<file path="src/rtl/fifo_wr_ptr_ctrl_if.sv">
// rtl/fifo_wr_ptr_ctrl_if.sv - producer/RAM/read-pointer signal bundle for the FIFO write-side controller
interface fifo_wr_ptr_ctrl_if #(
  parameter int ADDR_W = 3
);
  logic              wr_req;
  logic              clr_ovf;
  logic [ADDR_W:0]   rd_ptr_gray;
  logic              wr_en;
  logic [ADDR_W-1:0] wr_addr;
  logic [ADDR_W:0]   wr_ptr_gray;
  logic              full;
  logic              almost_full;
  logic [ADDR_W:0]   level;
  logic              overflow;

  modport master (
    output wr_req, clr_ovf, rd_ptr_gray,
    input  wr_en, wr_addr, wr_ptr_gray, full, almost_full, level, overflow
  );

  modport slave (
    input  wr_req, clr_ovf, rd_ptr_gray,
    output wr_en, wr_addr, wr_ptr_gray, full, almost_full, level, overflow
  );
endinterface

</file>
<file path="src/rtl/fifo_wr_ptr_ctrl.sv">
// rtl/fifo_wr_ptr_ctrl.sv - async FIFO write pointer/flag controller; FIFO_WR_PTR_SYNC_EN adds a 2-flop read-pointer synchroniser
module fifo_wr_ptr_ctrl #(
  parameter int ADDR_W       = 3,
  parameter int AFULL_THRESH = 6
) (
  input  logic              i_clk,
  input  logic              i_reset,
  fifo_wr_ptr_ctrl_if.slave bus
);
  localparam int            PW        = ADDR_W + 1;
  localparam logic [PW-1:0] AFULL_LVL = PW'(AFULL_THRESH);

  if (ADDR_W < 2 || AFULL_THRESH < 1 || AFULL_THRESH > (1 << ADDR_W)) begin : g_param_err
    $error("fifo_wr_ptr_ctrl: ADDR_W must be >= 2 and AFULL_THRESH within 1..2**ADDR_W");
  end

  logic [PW-1:0] r_wr_bin;
  logic [PW-1:0] r_wr_gray;
  logic [PW-1:0] r_level;
  logic          r_full;
  logic          r_afull;
  logic          r_ovf;

  logic [PW-1:0] w_rd_s;
  logic [PW-1:0] w_rd_bin;
  logic [PW-1:0] w_bin_next;
  logic [PW-1:0] w_gray_next;
  logic [PW-1:0] w_level_next;
  logic          w_wr_en;
  logic          w_full_next;
  logic          w_afull_next;
  logic          w_ovf_next;

`ifdef FIFO_WR_PTR_SYNC_EN
  logic [PW-1:0] r_rd_sync1;
  logic [PW-1:0] r_rd_sync2;

  // Bring the read-domain Gray pointer into clk through two flops
  always_ff @(posedge i_clk) begin
    if (i_reset) begin
      r_rd_sync1 <= '0;
      r_rd_sync2 <= '0;
    end else begin
      r_rd_sync1 <= bus.rd_ptr_gray;
      r_rd_sync2 <= r_rd_sync1;
    end
  end

  assign w_rd_s = r_rd_sync2;
`else
  assign w_rd_s = bus.rd_ptr_gray;
`endif

  // Next pointer, occupancy and flag values; full compares against the read
  // pointer with its top two Gray bits inverted (one lap ahead)
  always_comb begin
    w_wr_en     = bus.wr_req & ~r_full;
    w_bin_next  = r_wr_bin + {{ADDR_W{1'b0}}, w_wr_en};
    w_gray_next = w_bin_next ^ (w_bin_next >> 1);
    w_rd_bin    = '0;
    for (int i = 0; i < PW; i++) begin
      w_rd_bin[i] = ^(w_rd_s >> i);
    end
    w_full_next  = (w_gray_next == {~w_rd_s[PW-1:PW-2], w_rd_s[PW-3:0]});
    w_level_next = w_bin_next - w_rd_bin;
    w_afull_next = (w_level_next >= AFULL_LVL);
    w_ovf_next   = r_ovf;
    if (bus.wr_req & r_full) begin
      w_ovf_next = 1'b1;
    end else if (bus.clr_ovf) begin
      w_ovf_next = 1'b0;
    end
  end

  // Pointer and flag registers; Gray pointer leaves straight from its flop
  always_ff @(posedge i_clk) begin
    if (i_reset) begin
      r_wr_bin  <= '0;
      r_wr_gray <= '0;
      r_level   <= '0;
      r_full    <= 1'b0;
      r_afull   <= 1'b0;
      r_ovf     <= 1'b0;
    end else begin
      r_wr_bin  <= w_bin_next;
      r_wr_gray <= w_gray_next;
      r_level   <= w_level_next;
      r_full    <= w_full_next;
      r_afull   <= w_afull_next;
      r_ovf     <= w_ovf_next;
    end
  end

  assign bus.wr_en       = w_wr_en;
  assign bus.wr_addr     = r_wr_bin[ADDR_W-1:0];
  assign bus.wr_ptr_gray = r_wr_gray;
  assign bus.full        = r_full;
  assign bus.almost_full = r_afull;
  assign bus.level       = r_level;
  assign bus.overflow    = r_ovf;
endmodule

</file>
<file path="src/flat_wrapper.sv">
// flat-port wrapper written by rule: the top's interface ports become plain ports
module fifo_wr_ptr_ctrl_flat 
#(
  parameter int ADDR_W       = 3,
  parameter int AFULL_THRESH = 6
)
  (i_clk, i_reset, bus_wr_req, bus_clr_ovf, bus_rd_ptr_gray, bus_wr_en, bus_wr_addr, bus_wr_ptr_gray, bus_full, bus_almost_full, bus_level, bus_overflow);
  fifo_wr_ptr_ctrl_if #(.ADDR_W(ADDR_W)) bus_i ();
  input  logic i_clk;
  input  logic i_reset;
  input wire logic [$bits(bus_i.wr_req)-1:0] bus_wr_req;
  input wire logic [$bits(bus_i.clr_ovf)-1:0] bus_clr_ovf;
  input wire logic [$bits(bus_i.rd_ptr_gray)-1:0] bus_rd_ptr_gray;
  output wire logic [$bits(bus_i.wr_en)-1:0] bus_wr_en;
  output wire logic [$bits(bus_i.wr_addr)-1:0] bus_wr_addr;
  output wire logic [$bits(bus_i.wr_ptr_gray)-1:0] bus_wr_ptr_gray;
  output wire logic [$bits(bus_i.full)-1:0] bus_full;
  output wire logic [$bits(bus_i.almost_full)-1:0] bus_almost_full;
  output wire logic [$bits(bus_i.level)-1:0] bus_level;
  output wire logic [$bits(bus_i.overflow)-1:0] bus_overflow;
  assign bus_i.wr_req = bus_wr_req;
  assign bus_i.clr_ovf = bus_clr_ovf;
  assign bus_i.rd_ptr_gray = bus_rd_ptr_gray;
  assign bus_wr_en = bus_i.wr_en;
  assign bus_wr_addr = bus_i.wr_addr;
  assign bus_wr_ptr_gray = bus_i.wr_ptr_gray;
  assign bus_full = bus_i.full;
  assign bus_almost_full = bus_i.almost_full;
  assign bus_level = bus_i.level;
  assign bus_overflow = bus_i.overflow;
  fifo_wr_ptr_ctrl #(.ADDR_W(ADDR_W), .AFULL_THRESH(AFULL_THRESH)) u_core (.i_clk(i_clk), .i_reset(i_reset), .bus(bus_i));
endmodule
</file>
<file path="config.mk">
export PLATFORM = ihp-sg13g2
export DESIGN_NAME = fifo_wr_ptr_ctrl_flat
export DESIGN_NICKNAME = d
export VERILOG_FILES = /design/src/rtl/fifo_wr_ptr_ctrl_if.sv /design/src/rtl/fifo_wr_ptr_ctrl.sv /design/src/flat_wrapper.sv
export SDC_FILE = /design/constraint.sdc
export NUM_CORES = 1
export LEC_CHECK = 0
export CORE_MARGIN = 20
export CORE_UTILIZATION = 30
export DETAILED_ROUTE_END_ITERATION = 16
export DONT_BUFFER_PORTS = 1
export SLEW_MARGIN = 20
export SYNTH_ARGS = -nofsm -noshare
export SYNTH_HDL_FRONTEND = slang
export SYNTH_SLANG_ARGS = --single-unit
</file>
<file path="constraint.sdc">
create_clock -name i_clk -period 3.9 [get_ports i_clk]
set_input_delay 0.39 -clock i_clk [delete_from_list [all_inputs] [get_ports i_clk]]
set_output_delay 0.39 -clock i_clk [all_outputs]
set_load 0.02 [all_outputs]
</file>
==> metrics, run 1 <==
status finished, final reports clean; top cells by area, synth dfrbpq_1, xnor2_1, mux2_1; reg2reg start u_core.bus.full; Syn Inst Count approximately 130; routed vias/inst a little under 6; Die Span X roughly 120 um; max-fanout violation count 0; HPWL Detailed 2970 um; Die ar. 0.0145 sq mm; Layout Nets 160; die height 120 um; TritonCTS clock tree built; tap cell count 0; beginning of the critical path u_core.bus.full; RSZ-0062 raised after global routing false; Max Cap Viol 0; global-route wire length before repair 5590 um; Top Ports 23; setup violators final 0; Cell Area, Synth 0.00194 sq mm; top-area cell type share of the netlist area between 30% and 40%; share of the clock period used by the worst path 44.1%; grt ovf 0; Synth-to-Final Area Change 6.07%; drt pass-1 iters 4; vias in the first global route 917; WL Metal3 1480 um; crit path setup slack, layout roughly 2.2 ns; Max Clock Freq 582 MHz; Setup Skew 0.000562 ns; Yosys warning count 1; Leak Pwr 0.256 uW; critical path endpoint category register; HP Class input pin to register; clock tree sinks 14; initial antenna violation count 0; crit path kind register to register; Cell Pwr Density about 160 mW/mm^2; Clock transition at path regs 0.04 ns; Post-CTS Setup Bufs 0; Critical Path Fanout Max 8; drt total wl 3520 um; Worst EP required 3.93 ns; port buffer count 0; ANT cells 0; ANT nets after route 0; core area 0.00606 sq mm; hold path start i_reset; DRC viols 0; initial drt markers 55; headroom to the max-slew limit 86.5%; DR vias between 800 and 900; gpl congestion 0.466; Final Max Tran Viols 0; Worst setup SP type register; setup TNS 0 ns; Fin. Hold Viols 0; Initial Util 32.0%; clk root buf buf_4; CTS Buf Count 3; sequential share of the synthesized area 35.3%; Metal4 Wirelength 24 um; post-placement setup slack 2.11 ns; htree depth 1; largest net degree at the start of global routing 14; Yosys top cell by area dfrbpq_1; Post-CTS Hold Fix Bufs 0; wire per inst 23.5 um; Core Rows 20; wire length on Metal2 2020 um; share of cells above drive strength 1 between 4 and 5%; PostCTS Resize Cnt 0; Max IR drop VDD 0.00124 V; #FFs+latches synth 14; Tot GR Track Use 3.50%; Slew @ Worst Pin between 0.3 and 0.4 ns; Data arrival, critical path roughly 1.8 ns; syn avg cell area 14.5 sq um; final worst path period need 1.72 ns; count of different cell masters after synthesis 31; Worst-Skew Late Latency 0.17 ns; CTS Buffer Depth 2
## logic make-up after synthesis
family | synth area share, %
other cells | 0.374
simple gates | 24.1
mux | 5.61
compound gates | 15.9
flops | 35.3
buf+inv | 5.98
xor+xnor | 12.7
## cell type report
cell class	instances	area, sq um
sequential	14	686
tie	14	102
fill	406	4000
inverter	8	45.4
clock buffer	3	43.5
timing repair buffer	7	50.8
multi-input combinational	104	1130
## synthesized netlist by cell type, drive strengths merged
master and instances:
nand2 10, nand2b 4, nor4 1, nor2b 3, xnor2 10, o21ai 10, dfrbpq 14, a221oi 4
nor3 3, xor2 7, tiehi 1, a21oi 5, and2 3, or3 1, inv 8, nor2 15
mux2 6, or4 1, buf 7, nand3 7, and3 2, or2 2, a21o 6, a22oi 3
and4 1
## per-layer routing
| metal | share of wire [%] | GRT usage [%] | up-vias |
|---|---|---|---|
| Metal1 | - | - | 485 |
| Metal2 | 57 | 9.24 | 385 |
| Metal3 | 42 | 5.27 | 11 |
| Metal4 | 0.68 | 0 | 0 |
| Metal5 | 0 | 0 | - |
## cells in the final DEF, fill, tap and decap left out
cell type and n:
mux2_1 6, dfrbpq_1 14, a221oi_1 4, nor4_1 1, inv_1 7, a21oi_1 4
tiehi 14, nand3_1 7, xnor2_1 10, a21oi_2 1, xor2_1 7, or2_1 2
nor2b_1 3, nand2b_1 3, or3_1 1, or4_1 1, buf_1 7, nand2_1 10
buf_4 3, and4_1 1, and3_1 2, and2_1 3, nor2_1 14, a21o_1 6
nand2b_2 1, o21ai_1 10, nor3_1 3, a22oi_1 3, inv_2 1, nor2_2 1
## worst paths after layout
check / end / slack (ns) / cells after the start
worst max-delay path: u_core.bus.almost_full / 2.18 / 7
worst min-delay path: u_core.bus.wr_ptr_gray[1] / 0.27 / 1
worst max register to register: u_core.bus.almost_full / 2.18 / 7
worst min register to register: u_core.bus.overflow / 0.37 / 2
## per-stage QoR
step	cell area [sq um]	power [uW]	cells	utilization, %	hold slack [ns]
after floorplan	2040	276	147	-	0.339
after global routing	2060	355	150	34.0	0.262
after detailed placement	2020	287	147	33.3	0.366
after CTS	2060	341	150	34.0	0.271
after global placement	2020	285	147	33.3	0.362
final	2060	339	150	34.0	0.268
## state kept, by name, indices dropped and copies added (netlist names)
signal                  count
u_core.bus.overflow         1
u_core.r_wr_bin             3
u_core.bus.almost_full      1
u_core.bus.wr_ptr_gray      4
u_core.bus.level            4
u_core.bus.full             1
## worst max-delay path: stages (launching register included)
cell      delay [ns]
dfrbpq_1        0.24
nand2b_2        0.21
inv_2           0.16
nand3_1         0.30
xor2_1          0.30
and3_1          0.18
a221oi_1        0.04
a221oi_1        0.16
## where the power goes
part	switching [uW]	total, uW	internal [uW]
Sequential	11.8	223	211
Combinational	34.8	61.2	26.4
Clock	26.1	54.7	28.3
Total	72.7	339	266
Note: power is estimated with default switching activity, not from simulation.
==> run 2: changes to the inputs <==
==> constraint.sdc (replaced) <==
create_clock -name i_clk -period 1.6 [get_ports i_clk]
set_input_delay 0.16 -clock i_clk [delete_from_list [all_inputs] [get_ports i_clk]]
set_output_delay 0.16 -clock i_clk [all_outputs]
set_load 0.02 [all_outputs]
==> run 2 against run 1 <==
Against the previous run: via count up 4.8%; critical path depth is the same; clock power grew 140%; critical endpoint unchanged.
==> metrics, run 2 (synthesis results as in run 1) <==
CP top delay family compound AO/OA/AOI/OAI gates; Hold EP u_core.bus.level[2]; headroom to the max-slew limit 87.9% (+1.4 points); Data arrival, critical path 1.47 ns (-0.28 ns); share of cells above drive strength 1 4.55% (-0.12 points); gpl congestion 0.465 (-0.19%); Post-CTS Hold Fix Bufs 0 (unchanged); multi-input combinational cell area 0.00113 sq mm (unchanged); Critical Path Fanout Max 8 (unchanged); Core Rows 20 (unchanged); Setup Skew 0.000888 ns (+0.000326 ns); CP Cell Sequence nand2b_2 > buf_1 > nand2_1 > a21o_1 > a221oi_1 > a221oi_1 > a221oi_1; Reg2Reg Setup Slack 0.16 ns (-2.02 ns); Top Metal Used Metal4; TritonCTS clock tree built; CTS Buf Count 3 (unchanged); Crit path largest cell delay 0.25 ns (-0.05 ns); setup violators final 0 (unchanged); Post-CTS Setup Bufs 0 (unchanged); Die Span X 120 um (unchanged); setup TNS 0 ns (unchanged); PostCTS Resize Cnt 0 (unchanged); Max Clock Freq 694 MHz (+19%); ANT cells 0 (unchanged); hold path start i_reset; Initial Util 32.0% (unchanged); grt ovf 0 (unchanged); reg-to-reg endpoint u_core.bus.almost_full; Worst EP required 1.63 ns (-2.30 ns); Worst-Skew Late Latency 0.17 ns (about the same); Worst setup SP type register; core area 0.00606 sq mm (unchanged); critical path endpoint category register; Bufs and invs on worst path 1 (unchanged); crit path kind register to register; HP Class input pin to register; drt pass-1 iters 4 (unchanged); DRC viols 0 (unchanged); max-fanout violation count 0 (unchanged); Clock transition at path regs 0.05 ns (about the same); number of cells on the worst hold path 1 (unchanged); final worst path period need 1.44 ns (-0.279 ns); most frequent cells in the layout nor2_1, dfrbpq_1, tiehi; largest net degree at the start of global routing 14 (unchanged); htree depth 1 (unchanged); vias in the first global route 919 (+0.22%); HPWL Detailed 2980 um (+0.49%); initial antenna violation count 0 (unchanged); Tot GR Track Use 3.54% (+0.036 points); Fin. Hold Viols 0 (unchanged); clk root buf buf_4; Cell Pwr Density 396 mW/mm^2 (+140%); Max Cap Viol 0 (unchanged); Final Max Tran Viols 0 (unchanged); Layout Nets 164 (+2.5%); R2R depth 7 (unchanged); die height 120 um (unchanged); routed vias/inst 5.99 (+2.0%); port buffer count 0 (unchanged); tap cell count 0 (unchanged); global-route wire length before repair 5770 um (+3.2%); CP dominant cell by count a221oi_1; Max IR drop VDD 0.00162 V (+31%); wire length on Metal2 2010 um (-0.30%); RSZ-0062 raised after global routing false; Leak Pwr 0.253 uW (-1.1%); Synth-to-Final Area Change 7.57%; slowest library cell on the worst path dfrbpq_1; share of the clock period used by the worst path 90.0% (+46 points); Slew @ Worst Pin 0.303 ns (-0.0361 ns); Metal4 Wirelength 54 um (+130%); DR vias 923 (+4.8%); hold slack final 0.0396 ns (-0.228 ns); Util after Layout 34.5% (+0.48 points); fill count 411 (+1.2%); status finished, final reports clean; CTS Buffer Depth 2 (unchanged); Die ar. 0.0145 sq mm (unchanged); Seq. cell area 686 sq um (unchanged); clock tree sinks 14 (unchanged); WL Metal3 1520 um (+3.3%); drt total wl 3590 um (+2.0%); reg2reg start u_core.bus.full; ANT nets after route 0 (unchanged); Top Ports 23 (unchanged); wire per inst 23.3 um (-0.63%); initial drt markers 77 (+40%)
-- run 2: cell types whose count changed in the layout (fill, tap and decap cells not counted), sizes merged --
cell / delta
buf: +4
-- run 2: power breakdown --
part	internal [uW]	switching, uW
clock	69.1	65.0
sequential	514	26.6
combinational	65.6	86.4
total	649	178
-- run 2: cell type report --
class / instances / share of cell area, %
inverter: 8 / 2.17
tie: 14 / 4.87
multi-input combinational: 104 / 54.2
timing repair buffer: 11 / 3.82
clock buffer: 3 / 2.09
sequential: 14 / 32.8
-- run 2: metal layers --
metal   vias to the layer above  global-route usage [%]
Metal1                      493                       -
Metal2                      420                    9.67
Metal3                       10                    5.07
Metal4                        0                       0
Metal5                        -                       0
-- run 2: worst max path at each step --
stage | from | end | slack [ns] | cells past startpoint
after floorplan | u_core.bus.full | u_core.bus.almost_full | 0.21 | 7
after global placement | u_core.bus.full | u_core.bus.almost_full | 0.20 | 7
after detailed placement | u_core.bus.full | u_core.bus.almost_full | 0.18 | 7
after CTS | u_core.bus.full | u_core.bus.almost_full | 0.17 | 7
after global routing | u_core.bus.full | u_core.bus.almost_full | 0.05 | 7
final | u_core.bus.full | u_core.bus.almost_full | 0.16 | 7
-- run 2: worst reg2reg max path, stage by stage, from the launching register on --
cell,delay (ns)
dfrbpq_1,0.25
nand2b_2,0.17
buf_1,0.19
nand2_1,0.14
a21o_1,0.14
a221oi_1,0.13
a221oi_1,0.11
a221oi_1,0.16
-- run 2: per-stage QoR --
step / instance area, sq um / instances / power, uW / setup slack, ns
after global placement: 2040 / 151 / 695 / 0.196
after floorplan: 2040 / 147 / 673 / 0.212
after global routing: 2090 / 154 / 869 / 0.0479
final: 2090 / 154 / 827 / 0.160
after CTS: 2090 / 154 / 834 / 0.166
after detailed placement: 2040 / 151 / 699 / 0.184
==> run 3: changes to the inputs <==
--- a/config.mk
+++ b/config.mk
@@ -5,6 +5,7 @@
 export SDC_FILE = /design/constraint.sdc
 export NUM_CORES = 1
 export LEC_CHECK = 0
+export ABC_AREA = 1
 export CORE_MARGIN = 20
 export CORE_UTILIZATION = 30
 export DETAILED_ROUTE_END_ITERATION = 16
==> run 3 against run 2 <==
Against the previous run: wire length down 39%; register-to-register slack better by 0.04 ns; count of clock-buffer cells in the layout unchanged.
==> metrics, run 3 <==
Metal2 Usage GRT 7.62% (-2.1 points); Yosys top cell by area dfrbpq_1; critical path endpoint category register; Top Ports 23 (unchanged); GRT Metal4 Usage 0% (unchanged); Hold EP u_core.bus.overflow; count of different cell masters after synthesis 17 (-45%); setup violators final 0 (unchanged); ANT nets after route 0 (unchanged); Cell Pwr Density 525 mW/mm^2 (+33%); Cell Area, Synth 0.00135 sq mm (-30%); synth cell count leaders dfrbpq_1, nand2_1, xnor2_1; Worst EP required 1.62 ns (about the same); Die ar. 0.0115 sq mm (-21%); drt pass-1 iters 4 (unchanged); HPWL Detailed 1910 um (-36%); core area 0.00429 sq mm (-29%); hold path start i_reset; Final Max Tran Viols 0 (unchanged); reg-to-reg endpoint u_core.bus.full; PostCTS Resize Cnt 0 (unchanged); TritonCTS clock tree built; final worst path period need 1.40 ns (-0.0406 ns); Die Span X 107 um (-11%); number of cells on the worst hold path 1 (unchanged); gpl congestion 0.495 (+6.5%); R2R depth 6 (-1); share of the clock period used by the worst path 87.5% (-2.5 points); Tot GR Track Use 2.94% (-0.60 points); setup TNS 0 ns (unchanged); Worst setup SP type register; fill count 301 (-27%); Core Rows 17 (-15%); syn avg cell area 16.1 sq um (+11%); Initial Util 31.6% (-0.47 points); max-fanout violation count 0 (unchanged); clk root buf buf_2; tap cell count 0 (unchanged); initial antenna violation count 0 (unchanged); multi-input combinational cell area 608 sq um (-46%); largest family of logic cells by synthesized area simple AND/OR/NAND/NOR gates; Critical Path Fanout Max 5 (-3); Synth-to-Final Area Change 7.91%; ANT cells 0 (unchanged); top cells by area, synth dfrbpq_1, xnor2_1, nand2_2; most frequent cells in the layout dfrbpq_1, tiehi, nand2_1; HP Class input pin to register; Compound-Gate Fraction of Synth Area 3.62% (-12 points); largest net degree at the start of global routing 11 (-3); die height 107 um (-11%); Setup Skew 0.00216 ns (+0.00128 ns); grt Metal3 use 4.54% (-0.53 points); DR vias 519 (-44%); grt ovf 0 (unchanged); xor and xnor area share after synthesis 11.8% (-0.91 points); DRC viols 0 (unchanged); Syn Inst Count 84 (-37%); post-placement setup slack 0.185 ns (+0.000641 ns); Worst-Skew Late Latency 0.17 ns (about the same); reg2reg start u_core.bus.full; Max Clock Freq 715 MHz (+2.9%); Post-CTS Hold Fix Bufs 0 (unchanged); Max Cap Viol 0 (unchanged); dominant synthesized flop cell dfrbpq_1; Data arrival, critical path 1.42 ns (-0.05 ns); top-area cell type share of the netlist area 50.7% (+15 points); busiest grt layer Metal2; crit path setup slack, layout 0.201 ns (+0.0406 ns); Slew @ Worst Pin 0.231 ns (-0.0723 ns); global-route wire length before repair 3420 um (-41%); initial drt markers 41 (-47%); cell with the most instances after synthesis dfrbpq_1; status finished, final reports clean; port buffer count 0 (unchanged); Max IR drop VDD 0.00231 V (+43%); sequential share of the synthesized area 50.7% (+15 points); Post-CTS Setup Bufs 0 (unchanged); simple-gate portion of the synthesized area 29.5% (+5.4 points); htree depth 1 (unchanged); Layout Nets 109 (-34%); Reg2Reg Setup Slack 0.20 ns (+0.04 ns); vias in the first global route 526 (-43%); Clock transition at path regs 0.08 ns (+0.03 ns); #FFs+latches synth 14 (unchanged); routed vias/inst 5.24 (-13%); multiplexer area fraction after synthesis 0% (-5.6 points); Leak Pwr 0.176 uW (-30%); clock tree sinks 14 (unchanged); crit path kind register to register; drt total wl 2210 um (-39%); RSZ-0062 raised after global routing false; Fin. Hold Viols 0 (unchanged); wire per inst 22.3 um (-4.4%); share of cells above drive strength 1 13.1% (+8.6 points); Yosys warning count 1 (unchanged); Seq. cell area 686 sq um (unchanged); beginning of the critical path u_core.bus.full; CTS Buffer Depth 2 (unchanged); headroom to the max-slew limit 90.8% (+2.9 points); CTS Buf Count 3 (unchanged)
run 3: final cells by class:
cell class                 count  area share (%)
sequential                    14            47.0
inverter                       7            2.61
clock buffer                   3            1.86
tie                           14            6.96
multi-input combinational     61            41.6
run 3: worst max-delay path, stage by stage, from the launching register on:
cell	delay (ns)
dfrbpq_1	0.26
nor2b_2	0.18
nand4_1	0.25
xnor2_1	0.17
xnor2_1	0.13
nand2b_1	0.12
nor4_1	0.14
run 3: stage by stage:
| step | hold slack [ns] | instance area [sq um] | instances | util (%) | total power [uW] |
|---|---|---|---|---|---|
| final | 0.0286 | 1460 | 99 | 34.1 | 767 |
| after global routing | 0.000993 | 1460 | 99 | 34.1 | 807 |
| after CTS | 0.0190 | 1460 | 99 | 34.1 | 780 |
| after detailed placement | 0.219 | 1430 | 96 | 33.4 | 678 |
| after global placement | 0.217 | 1430 | 96 | 33.4 | 675 |
| after floorplan | 0.267 | 1450 | 97 | - | 656 |
run 3: worst max path at each step:
stage,end,slack (ns),depth (start not counted)
after global placement,u_core.bus.full,0.23,8
after global routing,u_core.bus.almost_full,0.02,9
after CTS,u_core.bus.full,0.16,6
final,u_core.bus.full,0.20,6
after detailed placement,u_core.bus.full,0.19,6
after floorplan,u_core.bus.almost_full,0.38,9
run 3: cell families after synthesis:
group | count (synthesis)
xor gates and xnor gates | 11
and+or+nand+nor | 45
DFF | 14
other | 1
buffers and inverters | 8
AOI/OAI and AO/OA | 5
run 3: report_power, final:
| part | internal (uW) | switching (uW) | total, uW |
|---|---|---|---|
| registers | 521 | 36.7 | 558 |
| logic | 42.9 | 62.6 | 106 |
| clock network | 37.8 | 65.9 | 104 |
| total | 602 | 165 | 767 |
run 3: routing by layer:
layer	routed length, um	vias to the layer above
Metal2	1220	221
Metal4	16	0
Metal5	0	-
Metal3	972	4
Metal1	-	294
